==> config.mk <==
export PLATFORM = ihp-sg13g2
export DESIGN_NAME = tdt_dtm_apb_mst_flat
export DESIGN_NICKNAME = d
export VERILOG_FILES = /design/src/rtl/tdt_dtm_apb_mst_if.sv /design/src/rtl/tdt_dtm_apb_mst.sv /design/src/flat_wrapper.sv
export SDC_FILE = /design/constraint.sdc
export NUM_CORES = 1
export LEC_CHECK = 0
export BUFFER_PORTS_ARGS = -buffer_cell sg13g2_buf_1
export CAP_MARGIN = 20
export CORE_MARGIN = 22
export CORE_UTILIZATION = 25
export CTS_CLUSTER_SIZE = 6
export DETAILED_ROUTE_END_ITERATION = 10
export GPL_ROUTABILITY_DRIVEN = 1
export PLACE_DENSITY = 0.48
export SYNTH_ARGS = -nofsm -noshare
export SYNTH_HDL_FRONTEND = slang
export SYNTH_SLANG_ARGS = --single-unit
==> constraint.sdc <==
create_clock -name sys_apb_clk -period 4 [get_ports sys_apb_clk]
set_clock_uncertainty 0.1 [all_clocks]
set_input_delay 0.8 -clock sys_apb_clk [delete_from_list [all_inputs] [get_ports sys_apb_clk]]
set_output_delay 0.8 -clock sys_apb_clk [all_outputs]
set_load 0.01 [all_outputs]
==> src/rtl/tdt_dtm_apb_mst_if.sv <==
// Bundle of the DMI request/response channel, the sticky-error controls and
// the APB master bus used by tdt_dtm_apb_mst.
//   master : the bridge side (drives req_rdy, rsp_*, err_sticky, APB requests)
//   slave  : the environment side (DTM requester plus APB completer)
interface tdt_dtm_apb_mst_if;
  // DMI request channel
  logic        dtm_dmi_req_vld;
  logic [1:0]  dtm_dmi_req_op;
  logic [6:0]  dtm_dmi_req_addr;
  logic [31:0] dtm_dmi_req_data;
  logic        dmi_dtm_req_rdy;
  // DMI response channel
  logic        dmi_dtm_rsp_vld;
  logic [1:0]  dmi_dtm_rsp_op;
  logic [31:0] dmi_dtm_rsp_data;
  logic        dtm_dmi_rsp_rdy;
  // Sticky error control
  logic        dtm_dmi_reset;
  logic        dmi_dtm_err_sticky;
  // APB master
  logic [11:0] tdt_dmi_paddr;
  logic        tdt_dmi_psel;
  logic        tdt_dmi_penable;
  logic        tdt_dmi_pwrite;
  logic [31:0] tdt_dmi_pwdata;
  logic [31:0] tdt_dmi_prdata;
  logic        tdt_dmi_pready;
  logic        tdt_dmi_pslverr;

  modport master (
    input  dtm_dmi_req_vld, dtm_dmi_req_op, dtm_dmi_req_addr, dtm_dmi_req_data,
    output dmi_dtm_req_rdy,
    output dmi_dtm_rsp_vld, dmi_dtm_rsp_op, dmi_dtm_rsp_data,
    input  dtm_dmi_rsp_rdy,
    input  dtm_dmi_reset,
    output dmi_dtm_err_sticky,
    output tdt_dmi_paddr, tdt_dmi_psel, tdt_dmi_penable, tdt_dmi_pwrite, tdt_dmi_pwdata,
    input  tdt_dmi_prdata, tdt_dmi_pready, tdt_dmi_pslverr
  );

  modport slave (
    output dtm_dmi_req_vld, dtm_dmi_req_op, dtm_dmi_req_addr, dtm_dmi_req_data,
    input  dmi_dtm_req_rdy,
    input  dmi_dtm_rsp_vld, dmi_dtm_rsp_op, dmi_dtm_rsp_data,
    output dtm_dmi_rsp_rdy,
    output dtm_dmi_reset,
    input  dmi_dtm_err_sticky,
    input  tdt_dmi_paddr, tdt_dmi_psel, tdt_dmi_penable, tdt_dmi_pwrite, tdt_dmi_pwdata,
    output tdt_dmi_prdata, tdt_dmi_pready, tdt_dmi_pslverr
  );
endinterface

==> src/rtl/tdt_dtm_apb_mst.sv <==
// DMI-to-APB bridge: accepts one DMI request at a time, runs it as an APB
// transfer (with access-phase timeout), and returns a DMI response.
// Failures set a sticky error that short-circuits later reads/writes until
// cleared by dtm_dmi_reset.
// Ports:
//   sys_apb_clk   - sole clock
//   sys_apb_rst_b - synchronous active-low reset
//   bus           - tdt_dtm_apb_mst_if.master (DMI req/rsp, sticky, APB)
module tdt_dtm_apb_mst #(
  parameter int unsigned TIMEOUT_CYC = 255
) (
  input logic                sys_apb_clk,
  input logic                sys_apb_rst_b,
  tdt_dtm_apb_mst_if.master  bus
);

  localparam logic [1:0] OP_NOP  = 2'd0;
  localparam logic [1:0] OP_RD   = 2'd1;
  localparam logic [1:0] OP_WR   = 2'd2;
  localparam logic [1:0] RSP_OK  = 2'd0;
  localparam logic [1:0] RSP_ERR = 2'd2;
  localparam logic [7:0] TO_LAST = 8'(TIMEOUT_CYC - 1);

  typedef enum logic [1:0] {IDLE, SETUP, ACCESS, RESP} state_t;

  state_t     state;
  logic [7:0] to_cnt;

  // Single registered FSM; every output is a flop updated here.
  always_ff @(posedge sys_apb_clk) begin
    if (!sys_apb_rst_b) begin
      state                  <= IDLE;
      to_cnt                 <= 8'd0;
      bus.dmi_dtm_err_sticky <= 1'b0;
      bus.dmi_dtm_req_rdy    <= 1'b1;
      bus.dmi_dtm_rsp_vld    <= 1'b0;
      bus.dmi_dtm_rsp_op     <= RSP_OK;
      bus.dmi_dtm_rsp_data   <= 32'd0;
      bus.tdt_dmi_paddr      <= 12'd0;
      bus.tdt_dmi_psel       <= 1'b0;
      bus.tdt_dmi_penable    <= 1'b0;
      bus.tdt_dmi_pwrite     <= 1'b0;
      bus.tdt_dmi_pwdata     <= 32'd0;
    end else begin
      case (state)
        IDLE: begin
          if (bus.dtm_dmi_req_vld) begin
            bus.dmi_dtm_req_rdy <= 1'b0;
            if ((bus.dtm_dmi_req_op == OP_RD || bus.dtm_dmi_req_op == OP_WR) &&
                !bus.dmi_dtm_err_sticky) begin
              state               <= SETUP;
              bus.tdt_dmi_psel    <= 1'b1;
              bus.tdt_dmi_penable <= 1'b0;
              bus.tdt_dmi_paddr   <= {3'b000, bus.dtm_dmi_req_addr, 2'b00};
              bus.tdt_dmi_pwrite  <= (bus.dtm_dmi_req_op == OP_WR);
              bus.tdt_dmi_pwdata  <= (bus.dtm_dmi_req_op == OP_WR) ? bus.dtm_dmi_req_data : 32'd0;
            end else begin
              // Short-circuit: nop reports the sticky state, everything else fails.
              state                <= RESP;
              bus.dmi_dtm_rsp_vld  <= 1'b1;
              bus.dmi_dtm_rsp_data <= 32'd0;
              if (bus.dtm_dmi_req_op == OP_NOP) begin
                bus.dmi_dtm_rsp_op <= bus.dmi_dtm_err_sticky ? RSP_ERR : RSP_OK;
              end else begin
                bus.dmi_dtm_rsp_op <= RSP_ERR;
              end
              if (bus.dtm_dmi_req_op == 2'd3) begin
                bus.dmi_dtm_err_sticky <= 1'b1;
              end
            end
          end
        end
        SETUP: begin
          state               <= ACCESS;
          bus.tdt_dmi_penable <= 1'b1;
          to_cnt              <= 8'd0;
        end
        ACCESS: begin
          // pready wins over a timeout landing in the same cycle.
          if (bus.tdt_dmi_pready) begin
            state                <= RESP;
            bus.tdt_dmi_psel     <= 1'b0;
            bus.tdt_dmi_penable  <= 1'b0;
            bus.dmi_dtm_rsp_vld  <= 1'b1;
            bus.dmi_dtm_rsp_op   <= bus.tdt_dmi_pslverr ? RSP_ERR : RSP_OK;
            bus.dmi_dtm_rsp_data <= (!bus.tdt_dmi_pwrite && !bus.tdt_dmi_pslverr) ?
                                    bus.tdt_dmi_prdata : 32'd0;
            if (bus.tdt_dmi_pslverr) begin
              bus.dmi_dtm_err_sticky <= 1'b1;
            end
          end else if (to_cnt == TO_LAST) begin
            state                  <= RESP;
            bus.tdt_dmi_psel       <= 1'b0;
            bus.tdt_dmi_penable    <= 1'b0;
            bus.dmi_dtm_rsp_vld    <= 1'b1;
            bus.dmi_dtm_rsp_op     <= RSP_ERR;
            bus.dmi_dtm_rsp_data   <= 32'd0;
            bus.dmi_dtm_err_sticky <= 1'b1;
          end else begin
            to_cnt <= to_cnt + 8'd1;
          end
        end
        RESP: begin
          if (bus.dtm_dmi_rsp_rdy) begin
            state               <= IDLE;
            bus.dmi_dtm_rsp_vld <= 1'b0;
            bus.dmi_dtm_req_rdy <= 1'b1;
          end
        end
        default: state <= IDLE;
      endcase
      // Clear request overrides any set in the same cycle.
      if (bus.dtm_dmi_reset) begin
        bus.dmi_dtm_err_sticky <= 1'b0;
      end
    end
  end

endmodule

==> src/flat_wrapper.sv <==
// flat-port wrapper written by rule: the top's interface ports become plain ports
module tdt_dtm_apb_mst_flat 
#(
  parameter int unsigned TIMEOUT_CYC = 255
)
  (sys_apb_clk, sys_apb_rst_b, bus_dtm_dmi_req_vld, bus_dtm_dmi_req_op, bus_dtm_dmi_req_addr, bus_dtm_dmi_req_data, bus_dmi_dtm_req_rdy, bus_dmi_dtm_rsp_vld, bus_dmi_dtm_rsp_op, bus_dmi_dtm_rsp_data, bus_dtm_dmi_rsp_rdy, bus_dtm_dmi_reset, bus_dmi_dtm_err_sticky, bus_tdt_dmi_paddr, bus_tdt_dmi_psel, bus_tdt_dmi_penable, bus_tdt_dmi_pwrite, bus_tdt_dmi_pwdata, bus_tdt_dmi_prdata, bus_tdt_dmi_pready, bus_tdt_dmi_pslverr);
  tdt_dtm_apb_mst_if bus_i ();
  input logic sys_apb_clk;
  input logic sys_apb_rst_b;
  input wire logic [$bits(bus_i.dtm_dmi_req_vld)-1:0] bus_dtm_dmi_req_vld;
  input wire logic [$bits(bus_i.dtm_dmi_req_op)-1:0] bus_dtm_dmi_req_op;
  input wire logic [$bits(bus_i.dtm_dmi_req_addr)-1:0] bus_dtm_dmi_req_addr;
  input wire logic [$bits(bus_i.dtm_dmi_req_data)-1:0] bus_dtm_dmi_req_data;
  output wire logic [$bits(bus_i.dmi_dtm_req_rdy)-1:0] bus_dmi_dtm_req_rdy;
  output wire logic [$bits(bus_i.dmi_dtm_rsp_vld)-1:0] bus_dmi_dtm_rsp_vld;
  output wire logic [$bits(bus_i.dmi_dtm_rsp_op)-1:0] bus_dmi_dtm_rsp_op;
  output wire logic [$bits(bus_i.dmi_dtm_rsp_data)-1:0] bus_dmi_dtm_rsp_data;
  input wire logic [$bits(bus_i.dtm_dmi_rsp_rdy)-1:0] bus_dtm_dmi_rsp_rdy;
  input wire logic [$bits(bus_i.dtm_dmi_reset)-1:0] bus_dtm_dmi_reset;
  output wire logic [$bits(bus_i.dmi_dtm_err_sticky)-1:0] bus_dmi_dtm_err_sticky;
  output wire logic [$bits(bus_i.tdt_dmi_paddr)-1:0] bus_tdt_dmi_paddr;
  output wire logic [$bits(bus_i.tdt_dmi_psel)-1:0] bus_tdt_dmi_psel;
  output wire logic [$bits(bus_i.tdt_dmi_penable)-1:0] bus_tdt_dmi_penable;
  output wire logic [$bits(bus_i.tdt_dmi_pwrite)-1:0] bus_tdt_dmi_pwrite;
  output wire logic [$bits(bus_i.tdt_dmi_pwdata)-1:0] bus_tdt_dmi_pwdata;
  input wire logic [$bits(bus_i.tdt_dmi_prdata)-1:0] bus_tdt_dmi_prdata;
  input wire logic [$bits(bus_i.tdt_dmi_pready)-1:0] bus_tdt_dmi_pready;
  input wire logic [$bits(bus_i.tdt_dmi_pslverr)-1:0] bus_tdt_dmi_pslverr;
  assign bus_i.dtm_dmi_req_vld = bus_dtm_dmi_req_vld;
  assign bus_i.dtm_dmi_req_op = bus_dtm_dmi_req_op;
  assign bus_i.dtm_dmi_req_addr = bus_dtm_dmi_req_addr;
  assign bus_i.dtm_dmi_req_data = bus_dtm_dmi_req_data;
  assign bus_dmi_dtm_req_rdy = bus_i.dmi_dtm_req_rdy;
  assign bus_dmi_dtm_rsp_vld = bus_i.dmi_dtm_rsp_vld;
  assign bus_dmi_dtm_rsp_op = bus_i.dmi_dtm_rsp_op;
  assign bus_dmi_dtm_rsp_data = bus_i.dmi_dtm_rsp_data;
  assign bus_i.dtm_dmi_rsp_rdy = bus_dtm_dmi_rsp_rdy;
  assign bus_i.dtm_dmi_reset = bus_dtm_dmi_reset;
  assign bus_dmi_dtm_err_sticky = bus_i.dmi_dtm_err_sticky;
  assign bus_tdt_dmi_paddr = bus_i.tdt_dmi_paddr;
  assign bus_tdt_dmi_psel = bus_i.tdt_dmi_psel;
  assign bus_tdt_dmi_penable = bus_i.tdt_dmi_penable;
  assign bus_tdt_dmi_pwrite = bus_i.tdt_dmi_pwrite;
  assign bus_tdt_dmi_pwdata = bus_i.tdt_dmi_pwdata;
  assign bus_i.tdt_dmi_prdata = bus_tdt_dmi_prdata;
  assign bus_i.tdt_dmi_pready = bus_tdt_dmi_pready;
  assign bus_i.tdt_dmi_pslverr = bus_tdt_dmi_pslverr;
  tdt_dtm_apb_mst #(.TIMEOUT_CYC(TIMEOUT_CYC)) u_core (.sys_apb_clk(sys_apb_clk), .sys_apb_rst_b(sys_apb_rst_b), .bus(bus_i));
endmodule
==> summary.md <==
| Metric | Value |
|---|---|
| Fin. max-slew vios | `0` |
| Metal4 wire len | `83 microns` |
| Slowest stage delay, CP | `0.33 ns` |
| Pwr/cell area | `240 nW/um^2` |
| Vias in the first global route | `3457` |
| Final Instance Area | `9340 sq um` |
| Slowest-stage cell, CP | `a221oi_1` |
| Tap Count | `0` |
| Post-route DRC | `0` |
| Fillcell total | `1811` |
| Slew @ Worst Pin | `0.325 ns` |
| Syn-to-layout area delta | `34.1%` |
| Largest area contributor in the netlist | `dfrbpq_1` |
| Synth warnings | `1` |
| CTS H-Tree Depth | `4` |
| Syn_area_per_cell | `18.0 sq um` |
| Total die area | `44500 sq um` |
| WP data required | `4.08 ns` |
| Input/output buffers | `157` |
| DR iter-0 viols | `100` |
| DP Area | `8550 sq um` |
| FMAX | `462 MHz` |
| Root buf cell | `buf_8` |
| Register area | `4310 sq um` |
| CTS buffer count | `17` |
| First-pass GRT wire length | `24100 microns` |
| # nets final | `732` |
| Metal3 wire length | `7710 microns` |
| Main area contributors after synthesis | `dfrbpq_1 62%, inv_1 5.4%, o21ai_1 5.3%` |
| RSZ-0062 raised after global routing | `no` |
| Final global-route overflow total | `0` |
| Post-CTS Resized | `0` |
| Gr usage total | `4.97%` |
| Final hold viol count | `0` |
| TNS Setup | `0 ns` |
| Critical path arrival | `2.25 ns` |
| CTS tree | `done` |
| #FFs+latches synth | `88` |
| Antenna Nets Post-Route | `0` |
| Drt via density | `4.76` |
| Die W | `211 microns` |
| Max-Cap Viols | `0` |
| First-pass DRT Iterations | `4` |
| Final Core Density | `34.5%` |
| N_diodes | `0` |
| Count of different cell masters after synthesis | `30` |
| Failing checks | `max-fanout violations` |
| Worst-path maximum fanout | `8` |
| Crit-path cells | `buf_1, xnor2_1, o21ai_1, a221oi_1, nand2b_1, buf_1, buf_1, o21ai_1` |
| Largest net degree at the start of global routing | `17` |
| Hold Buf Count CTS | `0` |
| Final setup fails | `0` |
| Buf/Inv on CP | `3` |
| Routed WL per cell | `24.6 microns` |
| Most frequent cells in the layout | `180 x buf_1, 88 x dfrbpq_1, 88 x tiehi` |
| # Post-CTS Setup Buffers | `0` |
| Setup crit start kind | `input pin` |
| Max-fanout violation count | `1` |
| Most frequent CP cell | `buf_1` |
| Die H | `211 microns` |
| I/O pins | `164` |
| Status | `finished with violations` |
| Most common cell after layout, fill and taps aside | `buf_1` |
| Worst min path class | `flop to flop` |
| Relative slew slack | `87.0%` |
| Top cell type's share of synthesized area | `61.9%` |
| DRT Metal2 WL | `8360 microns` |
| Initial Util | `25.7%` |
| Row Count | `43` |
| Pleak | `1140 nW` |
| Mapped cell area | `6970 sq um` |
| Post-DP HPWL | `13500 microns` |
| Register area share after synthesis | `61.9%` |
| Endpoint class of the critical path | `flop` |
| Max clock buf depth | `2` |
| CTS sink cnt | `88` |
| Final wirelength | `16200 microns` |
| Hold_ws | `0.194 ns` |
| Antenna violations before repair | `0` |
| Area of the multi-input gates | `1870 sq um` |
| Final worst path period need | `2.17 ns` |
| Layout cell share with drive strength beyond 1 | `2.89%` |
| VDD IR-drop max | `0.0103 V` |
| Clock Latency Late Sink | `0.30 ns` |
| Mapped Cells | `387` |
| Delay-heaviest family, CP | `compound AO/OA/AOI/OAI gates` |
| Highest routed layer | `Metal4` |
| Final Cycle Share | `54.1%` |
| Crit path kind | `input pin to flop` |
| Reg clk slew, reported paths | `0.03 ns` |
| Core box area | `27100 sq um` |
| Via count | `3129` |
| RePlAce Congestion | `0.596` |
## worst reg2reg max path, delay by kind of cell, from the launching register on
family,cells,stage delay (ns)
DFF,1,0.21
and+or+nand+nor,3,0.69
buffers and inverters,2,0.42
AOI/OAI and AO/OA,2,0.41
## power breakdown
group	internal, mW	switching, mW
Combinational	0.0434	0.0767
Sequential	1.23	0.00979
Clock	0.604	0.283
## worst paths after layout
check                                                      end  slack (ns)                                          from  depth (start not counted)
setup / recovery  u_core.bus.dmi_dtm_rsp_data[30]$_SDFFE_PN0P_        1.83                         bus_dtm_dmi_req_op[0]                          8
hold / removal    u_core.bus.dmi_dtm_rsp_data[19]$_SDFFE_PN0P_        0.19  u_core.bus.dmi_dtm_rsp_data[19]$_SDFFE_PN0P_                          2
setup reg to reg  u_core.bus.dmi_dtm_rsp_data[30]$_SDFFE_PN0P_        2.04                 u_core.to_cnt[4]$_SDFFE_PN0P_                          7
hold reg to reg   u_core.bus.dmi_dtm_rsp_data[19]$_SDFFE_PN0P_        0.19  u_core.bus.dmi_dtm_rsp_data[19]$_SDFFE_PN0P_                          2
## cells by family after synthesis
logic type	Yosys count	share of synthesized area, %
AND/OR/NAND/NOR	101	12.2
AO/OA/AOI/OAI	95	13.4
buffers and inverters	95	11.0
flip-flops	88	61.9
XOR/XNOR	6	1.25
other	2	0.208
## area by class of cell
class | count | area share (%)
Sequential cell | 88 | 46.2
Tie cell | 94 | 7.30
Multi-Input combinational cell | 202 | 20.0
Clock inverter | 8 | 0.466
Clock buffer | 17 | 8.02
Timing Repair Buffer | 180 | 14.0
Inverter | 69 | 4.02
## sequential cells by signal, summed over array words and instances (netlist names)
signal                         flops
u_core.to_cnt                      8
u_core.bus.dmi_dtm_req_rdy         1
u_core.state                       2
u_core.bus.dmi_dtm_rsp_op          1
u_core.bus.tdt_dmi_pwdata         32
u_core.bus.tdt_dmi_pwrite          1
u_core.bus.tdt_dmi_psel            1
u_core.bus.dmi_dtm_err_sticky      1
u_core.bus.tdt_dmi_penable         1
u_core.bus.dmi_dtm_rsp_vld         1
u_core.bus.dmi_dtm_rsp_data       32
u_core.bus.tdt_dmi_paddr           7
## Yosys cell counts (all sizes together)
library cell  number
inv               69
a22oi             32
nand3              4
a221oi             3
nor4               1
o21ai             41
nor2              12
a21oi             19
and2               4
or4                1
xnor2              1
and3               1
tiehi              1
nor2b              2
buf               26
xor2               5
nand4              2
dfrbpq            88
or2                1
tielo              1
nand2             50
nand2b            16
nor3               3
nand3b             3
and4               1
## layer usage
metal | vias up | GRT usage, %
Metal3 | 14 | 8.63
Metal4 | 0 | 0
Metal5 | - | 0
Metal2 | 1354 | 11.5
Metal1 | 1761 | -
## per-stage QoR
step,instances,worst slack (ns),total power [mW]
floorplan,479,2.15,1.34
global placement,633,1.60,1.37
detailed placement,633,1.53,1.37
CTS,658,1.84,2.27
global route,658,1.69,2.32
finish,658,1.83,2.24
No activity file was read; power rests on OpenSTA's default activity.
